<file path="config.mk">
export PLATFORM = ihp-sg13g2
export DESIGN_NAME = mem_access_unit
export DESIGN_NICKNAME = d
export VERILOG_FILES = /design/src/rtl/mem_access_unit.sv
export SDC_FILE = /design/constraint.sdc
export NUM_CORES = 1
export LEC_CHECK = 0
export ABC_AREA = 0
export BUFFER_PORTS_ARGS = -buffer_cell sg13g2_buf_2
export CORE_AREA = 35 35 172 175
export CTS_BUF_LIST = sg13g2_buf_16
export DETAILED_ROUTE_END_ITERATION = 10
export DIE_AREA = 0 0 207 210
export HOLD_SLACK_MARGIN = 0.06
export PLACE_DENSITY = 0.89
export SETUP_SLACK_MARGIN = 0.15
export SLEW_MARGIN = 20
export SYNTH_ARGS = -nofsm -noshare
export SYNTH_HDL_FRONTEND = slang
export SYNTH_SLANG_ARGS = --single-unit
export TNS_END_PERCENT = 10
</file>
<file path="constraint.sdc">
create_clock -name clk -period 1.12 [get_ports clk]
set_input_delay 0.224 -clock clk [delete_from_list [all_inputs] [get_ports clk]]
set_output_delay 0.224 -clock clk [all_outputs]
set_load 0.05 [all_outputs]
</file>
<file path="src/rtl/mem_access_unit.sv">
// rtl/mem_access_unit.sv - MIPS load/store initiator for a single-port word RAM.
// Define MEM_ACCESS_CHECK_EN to reject misaligned, illegal-size and out-of-range requests.
module mem_access_unit #(
  parameter int ADDR_W = 10
) (
  input  logic              clk,
  input  logic              rst_n,
  input  logic              req_valid,
  output logic              req_ready,
  input  logic              req_we,
  input  logic [1:0]        req_size,
  input  logic              req_signed,
  input  logic [31:0]       req_addr,
  input  logic [31:0]       req_wdata,
  output logic              rsp_valid,
  output logic [31:0]       rsp_rdata,
  output logic              rsp_err,
  output logic              ram_we,
  output logic [ADDR_W-1:0] ram_addr,
  output logic [31:0]       ram_din,
  input  logic [31:0]       ram_dout
);

  localparam logic [2:0] S_IDLE  = 3'd0;
  localparam logic [2:0] S_WRITE = 3'd1;
  localparam logic [2:0] S_READ  = 3'd2;
  localparam logic [2:0] S_LDCAP = 3'd3;
  localparam logic [2:0] S_MERGE = 3'd4;

  logic [2:0]        state_q, state_d;
  logic              we_q, we_d;
  logic [1:0]        size_q, size_d;
  logic              signed_q, signed_d;
  logic [1:0]        off_q, off_d;
  logic [31:0]       wdata_q, wdata_d;
  logic [ADDR_W-1:0] ram_addr_q, ram_addr_d;
  logic              rsp_valid_q, rsp_valid_d;
  logic [31:0]       rsp_rdata_q, rsp_rdata_d;
  logic              rsp_err_q, rsp_err_d;

  logic              req_err;
  logic [1:0]        size_eff;
  logic [1:0]        off_eff;

  // Request qualification: offsets are normalised here so later states never re-check alignment.
`ifdef MEM_ACCESS_CHECK_EN
  always_comb begin
    size_eff = req_size;
    off_eff  = req_addr[1:0];
    req_err  = (req_size == 2'b11)
            || (req_size == 2'b01 && req_addr[0])
            || (req_size == 2'b10 && req_addr[1:0] != 2'b00)
            || (|req_addr[31:ADDR_W+2]);
  end
`else
  logic unused_addr_hi;
  assign unused_addr_hi = ^req_addr[31:ADDR_W+2];

  always_comb begin
    req_err  = 1'b0;
    size_eff = (req_size == 2'b11) ? 2'b10 : req_size;
    case (size_eff)
      2'b00:   off_eff = req_addr[1:0];
      2'b01:   off_eff = {req_addr[1], 1'b0};
      default: off_eff = 2'b00;
    endcase
  end
`endif

  logic [7:0]  byte_sel;
  logic [15:0] half_sel;
  logic [31:0] load_data;
  logic [31:0] merge_data;

  always_comb begin
    byte_sel = ram_dout[{off_q, 3'b000} +: 8];
    half_sel = off_q[1] ? ram_dout[31:16] : ram_dout[15:0];
    case (size_q)
      2'b00:   load_data = signed_q ? {{24{byte_sel[7]}}, byte_sel} : {24'd0, byte_sel};
      2'b01:   load_data = signed_q ? {{16{half_sel[15]}}, half_sel} : {16'd0, half_sel};
      default: load_data = ram_dout;
    endcase
  end

  // Read-modify-write: only the addressed lane(s) take store data, the rest come back from RAM.
  always_comb begin
    merge_data = ram_dout;
    case (size_q)
      2'b00: merge_data[{off_q, 3'b000} +: 8] = wdata_q[7:0];
      2'b01: begin
        if (off_q[1]) merge_data[31:16] = wdata_q[15:0];
        else          merge_data[15:0]  = wdata_q[15:0];
      end
      default: merge_data = wdata_q;
    endcase
  end

  always_comb begin
    state_d     = state_q;
    we_d        = we_q;
    size_d      = size_q;
    signed_d    = signed_q;
    off_d       = off_q;
    wdata_d     = wdata_q;
    ram_addr_d  = ram_addr_q;
    rsp_valid_d = 1'b0;
    rsp_rdata_d = rsp_rdata_q;
    rsp_err_d   = rsp_err_q;
    case (state_q)
      S_IDLE: begin
        if (req_valid) begin
          we_d       = req_we;
          size_d     = size_eff;
          signed_d   = req_signed;
          off_d      = off_eff;
          wdata_d    = req_wdata;
          ram_addr_d = req_addr[ADDR_W+1:2];
          if (req_err) begin
            rsp_valid_d = 1'b1;
            rsp_err_d   = 1'b1;
            rsp_rdata_d = 32'd0;
          end else if (req_we && size_eff == 2'b10) begin
            state_d = S_WRITE;
          end else begin
            state_d = S_READ;
          end
        end
      end
      S_WRITE: begin
        state_d     = S_IDLE;
        rsp_valid_d = 1'b1;
        rsp_err_d   = 1'b0;
        rsp_rdata_d = 32'd0;
      end
      S_READ: begin
        state_d = we_q ? S_MERGE : S_LDCAP;
      end
      S_LDCAP: begin
        state_d     = S_IDLE;
        rsp_valid_d = 1'b1;
        rsp_err_d   = 1'b0;
        rsp_rdata_d = load_data;
      end
      S_MERGE: begin
        state_d     = S_IDLE;
        rsp_valid_d = 1'b1;
        rsp_err_d   = 1'b0;
        rsp_rdata_d = 32'd0;
      end
      default: state_d = S_IDLE;
    endcase
  end

  always_ff @(posedge clk or negedge rst_n) begin
    if (!rst_n) begin
      state_q     <= S_IDLE;
      we_q        <= 1'b0;
      size_q      <= 2'b00;
      signed_q    <= 1'b0;
      off_q       <= 2'b00;
      wdata_q     <= 32'd0;
      ram_addr_q  <= '0;
      rsp_valid_q <= 1'b0;
      rsp_rdata_q <= 32'd0;
      rsp_err_q   <= 1'b0;
    end else begin
      state_q     <= state_d;
      we_q        <= we_d;
      size_q      <= size_d;
      signed_q    <= signed_d;
      off_q       <= off_d;
      wdata_q     <= wdata_d;
      ram_addr_q  <= ram_addr_d;
      rsp_valid_q <= rsp_valid_d;
      rsp_rdata_q <= rsp_rdata_d;
      rsp_err_q   <= rsp_err_d;
    end
  end

  // Write enable comes straight from state so an asynchronous reset kills it immediately.
  assign ram_we    = (state_q == S_WRITE) || (state_q == S_MERGE);
  assign ram_din   = (state_q == S_MERGE) ? merge_data : wdata_q;
  assign ram_addr  = ram_addr_q;
  assign req_ready = (state_q == S_IDLE);
  assign rsp_valid = rsp_valid_q;
  assign rsp_rdata = rsp_rdata_q;
  assign rsp_err   = rsp_err_q;

endmodule

</file>
==> flow_results.org, run 1 <==
** Timing
- In this run the tightest slew margin relative to its limit is 0.880.
- Setup repair after global routing could not meet its margin everywhere.
- Setup violations remaining at the end of the flow were counted as 47.
- Final hold analysis gives a worst-case slack of 0.197 ns.
- In the final timing run, aggregate negative setup slack is -12.72 ns.
- For the pin with the worst max-slew slack, the measured transition is 0.300 ns.
- The routed design could run at a clock period as short as 1.48 ns.
- The number of hold-slack violations in the final timing report is 0.
- Crit share post-route :: 1.33
- For this run, the top clock speed supported by timing is 673 MHz.
- The number of max-fanout violations in the final report was 1.
- Fin worst setup slack :: -0.365 ns
- The max-slew violation count was 0.
- Clock Skew :: 0.0159 ns

** Power
- The worst-case IR drop observed on VDD is 18.9 mV.
- Power spread over the standard cell area amounts to 1540 nW/um^2.
- Fraction of power spent switching nets :: 0.353
- The internal power of the cells totals 0.0117 W.
- The analysis attributes to net switching a power of 0.00640 W.
- Sequential share of power :: 0.361
- Power comes to 0.0181 W.
- For this design the static power due to leakage is 541 nW.
- The share of total power dissipated in combinational logic is 0.463.
- Clock share of power :: 0.177

** Layout
- The multi-input combinational cells in the finished layout cover a total of 3920 um^2.
- After routing the design area is 11700 um^2.
- Combined flip-flop and latch cell area :: 4120 um^2
- The number of antenna diodes in the final layout is 0.
- The library cell used most frequently in the layout, excluding fill and tap cells, is buf_2.
- In the final design database the tool counted 800 nets.
- Post-Route Utilization :: 0.630
- Of the cells placed in the final design, the portion with a size suffix greater than 1 is 0.356.
- In the layout the commonest cells are 149 x buf_2, 82 x mux2_1, 80 x dfrbpq_1.
- The area growth from synthesis to layout is 36.2%.
- The filler cells instantiated in the layout total 901.

** Route
- DRC violation total after the first TritonRoute iteration :: 390
- After detailed routing, the total wire length is 26800 um.
- Dividing the detail-routed wire length by the instance count gives 37.9 um.
- Routed vias :: 4763
- Number of remaining DRC errors :: 0
- First-pass detailed-route iteration total :: 5
- Using the TritonRoute via totals, the vias-per-cell ratio works out to 6.74.
- In this run the remaining antenna-violating nets after routing total 0.

** Global routing
- In the global route stage, overall resource usage came out at 0.0787.
- The first global-routing pass estimated 37000 um of wire.
- Remaining Overflow, GRT :: 0
- Vias in the first global route :: 4534
- Entering global routing, the biggest net connects 17 pins.
- Initial antenna violation count :: 0

** Die
- From left edge to right edge, the die measures 207 um.
- Effective utilization at floorplan :: 0.462
- The floorplan has 36 rows.
- Tap cells :: 0
- The die covers 43500 um^2.
- 181 I/O pins were placed.
- Die H :: 210 um
- Floorplan core area :: 18600 um^2

** Synthesis
- After synthesis, the mean cell area works out to 18.2 um^2.
- Total number of yosys warnings :: 1
- The mapped netlist covers 8610 um^2.
- Among all flip-flop cells after synthesis, the most frequent one is dfrbpq_1.
- Mapped Nets :: 577
- Cell count after synthesis :: 474
- The share of the Yosys chip area taken by registers is 0.478.
- Counting distinct cell types in the post-synthesis netlist gives 28.
- In this run, synthesis produced a sequential element count of 84.

** Critical path
- Traced cell by cell, the critical path runs through nor2b_2 > nand2b_2 > buf_8 > mux2_1 > mux2_1 > buf_8.
- For this design, the slowest cell found on the critical path is dfrbpq_2.
- Top Family by Delay on Critical Path :: simple AND/OR/NAND/NOR gates
- Crit path arrival time :: 1.26 ns
- The number of buffers and inverters on the critical path is 2.
- The worst setup path is launched from a register.
- The critical path is of the reg2out type.
- For the worst setup path, the data required time is 0.90 ns.
- Kind of end point of the critical path :: primary output
- Critical path's largest stage delay :: 0.19 ns
- Critical-path maximum fanout :: 6

** Clock tree
- Clock-pin slew reported for the worst setup and hold paths after clock tree synthesis :: 0.02 ns
- Clock latency on the worst-skew pair, taken at its later pin, is 0.22 ns.
- CTS saw 84 sinks.
- The clock tree synthesis step divided the H-tree into 4 levels.
- Clock tree from TritonCTS :: done
- Clock buffer depth :: 2
- In this run, CTS created clock tree buffers numbering 17.
- Root Driver :: buf_16

** Placed design
- Post-detail-place hpwl :: 21500 um
- Routability-driven placement finished with a final weighted congestion of 0.576.
- Buffers on Ports :: 159
- The placed instances occupy a cell area of 10300 um^2.

** Run status
- The run finished, with violations left.
- The checks that failed: fanout limit, setup timing.

** Min path
- The min-delay analysis places its worst path in the category in2reg.

** Job
- Across the run, the number of max-cap violations was 0.
[cell usage after synthesis (2+ instances only)]
| master | n | share of area |
|---|---|---|
| a21o_1 | 18 | 0.027 |
| a22oi_1 | 40 | 0.050 |
| and2_1 | 24 | 0.025 |
| buf_4 | 14 | 0.024 |
| and4_1 | 8 | 0.013 |
| buf_2 | 19 | 0.020 |
| nand2_1 | 53 | 0.045 |
| a21oi_1 | 6 | 0.0063 |
| nor2_2 | 4 | 0.0051 |
| buf_1 | 7 | 0.0059 |
| nand3b_1 | 2 | 0.0030 |
| nand2b_1 | 8 | 0.0084 |
| nor2_1 | 10 | 0.0084 |
| buf_8 | 3 | 0.0082 |
| mux2_1 | 82 | 0.17 |
| inv_1 | 12 | 0.0076 |
| dfrbpq_1 | 84 | 0.48 |
| a221oi_1 | 4 | 0.0067 |
| o21ai_1 | 51 | 0.054 |
| nand3_1 | 6 | 0.0063 |
| nor2b_1 | 12 | 0.013 |
[final cells by class]
class | instances | share of cell area
clock buffers | 17 | 0.0658
inverters | 12 | 0.00573
clock inverters | 12 | 0.00557
tie cells | 1 | 0.000619
flip-flops and latches | 84 | 0.352
multi-input cells | 333 | 0.335
repair buffers | 248 | 0.236
[registers in the layout, summed over array words and instances, names as in the netlist]
register	count
rsp_rdata	32
wdata_q	32
rsp_valid	1
off_q	2
ram_addr	10
signed_q	1
we_q	1
state_q	3
size_q	2
[stage by stage]
step	setup slack, ns	instances
2_1_floorplan	-0.227	474
5_1_grt	-0.489	707
3_5_place_dp	-0.134	672
4_1_cts	-0.315	705
3_3_place_gp	-0.0975	672
6_report	-0.365	707
[per-layer routing]
metal	GRT usage	wire length [um]	part of all wire	vias up
Metal4	0.00375	2350	0.088	6
Metal2	0.201	13200	0.49	2235
Metal5	0	31	0.0012	-
Metal3	0.118	11200	0.42	324
Metal1	-	-	-	2198
[path summary, 6_finish.rpt]
kind                            slack [ns]     startpoint             to  cells after the start
max in group asynchronous             0.54          rst_n    ram_addr[0]                      3
worst min register to register        0.28  rsp_rdata[12]  rsp_rdata[12]                      2
worst max-delay path                 -0.36       off_q[0]    ram_din[20]                      6
worst min-delay path                  0.20    req_addr[6]    ram_addr[4]                      2
worst max register to register       -0.28       off_q[0]   rsp_rdata[9]                      8
min in group asynchronous             0.24          rst_n    wdata_q[24]                      1
[cells by family (layout without fill, tap and decap cells)]
| logic type | Yosys count | in the layout | synth area share |
|---|---|---|---|
| AO/OA/AOI/OAI | 119 | 119 | 0.144 |
| other | 1 | 1 | 0.000843 |
| multiplexers | 82 | 82 | 0.173 |
| buffers and inverters | 56 | 289 | 0.0706 |
| AND/OR/NAND/NOR | 132 | 132 | 0.134 |
| flip-flops | 84 | 84 | 0.478 |
[power by group through the flow]
| stage | clock [W] | combinational [W] | sequential [W] |
|---|---|---|---|
| final | 0.00320 | 0.00838 | 0.00653 |
| after global routing | 0.00337 | 0.00887 | 0.00663 |
| after CTS | 0.00323 | 0.00800 | 0.00653 |
| after detailed placement | 0 | 0.00741 | 0.00653 |
| after global placement | 0 | 0.00721 | 0.00647 |
| after floorplan | 0 | 0.00443 | 0.00723 |
[timing repair]
item | CTS | global route
setup endpoints to repair | 111 | 114
setup buffers | 4 | 2
hold buffers | 0 | 0
resized for setup | 67 | 38
pin swaps | 9 | 10
gates cloned | 0 | 0
No activity file was read; power rests on OpenSTA's default activity.
==> run 2, diff against run 1 <==
--- a/config.mk
+++ b/config.mk
@@ -7,10 +7,10 @@
 export LEC_CHECK = 0
 export ABC_AREA = 0
 export BUFFER_PORTS_ARGS = -buffer_cell sg13g2_buf_2
-export CORE_AREA = 35 35 172 175
+export CORE_AREA = 35 35 158 191
 export CTS_BUF_LIST = sg13g2_buf_16
 export DETAILED_ROUTE_END_ITERATION = 10
-export DIE_AREA = 0 0 207 210
+export DIE_AREA = 0 0 193 226
 export HOLD_SLACK_MARGIN = 0.06
 export PLACE_DENSITY = 0.89
 export SETUP_SLACK_MARGIN = 0.15
==> run 2 against run 1 <==
Effect of this change: the run still ends with fanout limit, setup timing unresolved; non-clock buffer count grew 7; via count increased by 5.1%; die area increased by 0.34%; power is 4.6% higher; critical endpoint is now ram_din[23]; largest cell class unchanged.
==> flow_results.org, run 2 (same netlist as run 1, synthesis figures left out) <==
** Placed design
- Final RePlAce weighted congestion :: 0.565 (-1.8%)
- The setup slack after placement is -0.209 ns (-0.0750 ns).
- Post-detail-place hpwl :: 21900 um (+1.6%)
- Buffers on Ports :: 159 (unchanged)
- DP Area :: 10400 um^2 (+0.76%)

** Power
- The total power density per cell area is 1570 nW/um^2 (+1.6%).
- Post-layout power :: 0.0189 W (+4.6%)
- Maximum VDD drop :: 23.8 mV (+26%)
- Static leakage power :: 535 nW (-1.1%)

** Critical path
- In this run the critical register-to-register path is captured at rsp_rdata[14].
- The required time of the critical path is 0.90 ns (about the same).
- The register-to-register setup slack was -0.22 ns (+0.06 ns).
- Number of cells traversed by the worst register-to-register path :: 8 (unchanged)
- The highest net fanout along the worst path came to 4 (-2).
- The worst register-to-register path begins at off_q[0].
- CP startpoint :: off_q[0]
- The critical path ends at ram_din[23].
- Kind of end point of the critical path :: primary output
- The setup path with the least slack is of type reg2out.
- Worst Setup Start Kind :: register
- The arrival time at the worst endpoint came to 1.32 ns (+0.06 ns).

** Global routing
- The first-pass GRT wire length came to 38400 um (+3.7%).
- The largest net degree at the start of global routing is 17 (unchanged).
- Initial antenna violation count :: 0 (unchanged)
- The remaining global-route overflow is 0 (unchanged).
- Vias in the first global route :: 4604 (+1.5%)
- The total routing resource utilization after global routing came to 0.0824 (+0.00372).

** Layout
- The number of nets in the layout came to 807 (+0.88%).
- Growth of design area from synthesis to finish :: 40.2%
- Most common cell after layout, fill and taps aside :: buf_2
- In the layout the commonest cells are 149 x buf_2, 82 x mux2_1, 80 x dfrbpq_1.
- Post-route standard cell area excluding fillers :: 12100 um^2 (+2.9%)
- The number of antenna cells inserted is 0 (unchanged).
- The ratio of cells with drive above 1 in the final layout is 0.357 (+0.000707).

** Timing
- Crit share post-route :: 1.38 (+0.0520)
- Setup repair after global routing could not meet its margin everywhere.
- The max-slew violation count was 0 (unchanged).
- The final number of setup-violating endpoints was 44 (-6.4%).
- Max-fanout violation count :: 1 (unchanged)
- WHS :: 0.200 ns (+0.00369 ns)
- Final critical path time including I/O delays and setup :: 1.54 ns (+0.0583 ns)
- The highest clock rate is 648 MHz (-3.8%).
- The worst slew margin relative to its limit came to 0.885 (+0.00427).
- Fin worst setup slack :: -0.423 ns (-0.0583 ns)
- The worst setup skew after layout is 0.00966 ns (-0.00626 ns).
- The number of hold-slack violations in the final timing report is 0 (unchanged).
- The transition at the pin with the smallest max-transition slack was 0.289 ns (-0.0107 ns).

** Route
- The number of routed nets with antenna violations was 0 (unchanged).
- Top layer used by detailed routing :: Metal5
- The length of routed Metal4 wiring is 4000 um (+70%).
- The aggregate routed wire length came to 28900 um (+7.7%).
- Number of remaining DRC errors :: 0 (unchanged)
- Mean number of vias per cell :: 7.01 (+4.1%)
- Metal3 wire len :: 10900 um (-2.4%)
- The wire length the detailed router placed on Metal2 was 13900 um (+5.2%).
- First-pass detailed-route iteration total :: 4 (-1)
- The routed wirelength normalized by instance count is 40.4 um (+6.6%).
- The iteration-0 DRC count of the detailed router was 489 (+25%).
- Routed vias :: 5007 (+5.1%)

** Die
- Die H :: 226 um (+7.6%)
- The width of the die came to 193 um (-6.8%).
- Floorplan core area :: 18600 um^2 (-0.19%)
- The count of inserted tapcells is 0 (unchanged).
- DIE AREA :: 43600 um^2 (+0.34%)
- The initial cell density of the core came to 0.463 (+0.000903).
- The site row count came to 40 (+11%).
- Ports :: 181 (unchanged)

** Clock tree
- Clock buffers created by TritonCTS :: 17 (unchanged)
- Clock tree synthesis selected as its root buffer the cell buf_16.
- The clock transition time at the flip-flop clock pins of the worst setup and hold paths came to 0.03 ns (about the same).
- The total number of H-tree levels came to 4 (unchanged).
- The insertion delay of the later-clocked pin in the worst-skew pair came to 0.22 ns (about the same).
- TritonCTS built the clock tree.
- Clock buffer depth :: 2 (unchanged)
- The total number of clock tree sinks came to 84 (unchanged).

** Run status
- Result of the run :: finished with violations
- The final reports fail on fanout limit, setup timing.

** Job
- The max capacitance violation total was 0 (unchanged).

** Min path
- Worst Hold Class :: in2reg
[run 2: area by class of cell]
type | instances | area (um^2)
Fill cell | 831 | 6510
Sequential cell | 84 | 4120
Multi-Input combinational cell | 333 | 3930
Timing Repair Buffer | 255 | 3100
Clock buffer | 17 | 771
Clock inverter | 12 | 65.3
Inverter | 12 | 65.3
Tie cell | 1 | 7.26
[run 2: worst min path at each step]
stage / start / slack [ns] / end / depth (start not counted)
after floorplan: we_q / 0.27 / state_q[2] / 1
after global placement: rsp_rdata[13] / 0.27 / rsp_rdata[13] / 2
after detailed placement: rsp_rdata[14] / 0.28 / rsp_rdata[14] / 2
after CTS: req_wdata[3] / 0.16 / wdata_q[3] / 2
after global routing: req_addr[3] / 0.18 / ram_addr[1] / 2
final: req_wdata[5] / 0.20 / wdata_q[5] / 2
[run 2: stage by stage]
stage | utilization | TNS, ns | std cells
6_report | 0.650 | -12.40 | 714
5_1_grt | 0.650 | -15.16 | 714
4_1_cts | 0.622 | -8.87 | 709
3_5_place_dp | 0.559 | -4.45 | 678
3_3_place_gp | 0.558 | -2.26 | 676
2_1_floorplan | - | -3.38 | 474
[run 2: critical path: stages (launching register included)]
cell,delay (ns)
dfrbpq_2,0.19
nor2b_2,0.15
buf_1,0.12
nand2b_2,0.12
buf_2,0.11
mux2_1,0.17
mux2_1,0.13
buf_4,0.12
[run 2: what timing repair did]
| action | in CTS | in global routing |
|---|---|---|
| gates resized for setup | 66 | 51 |
| setup endpoints to repair | 111 | 112 |
| cloned | 0 | 0 |
| pin swaps | 17 | 24 |
| setup buffers | 2 | 5 |
| hold buffers | 0 | 0 |
[run 2: layer usage]
layer / vias up / global-route usage
Metal5: - / 0
Metal4: 8 / 0.0107
Metal3: 468 / 0.111
Metal2: 2321 / 0.220
Metal1: 2210 / -
[run 2: power breakdown]
group,switching (W),internal (W)
Sequential,0.000635,0.00589
Combinational,0.00508,0.00414
Clock,0.000979,0.00222
Total,0.00670,0.0122
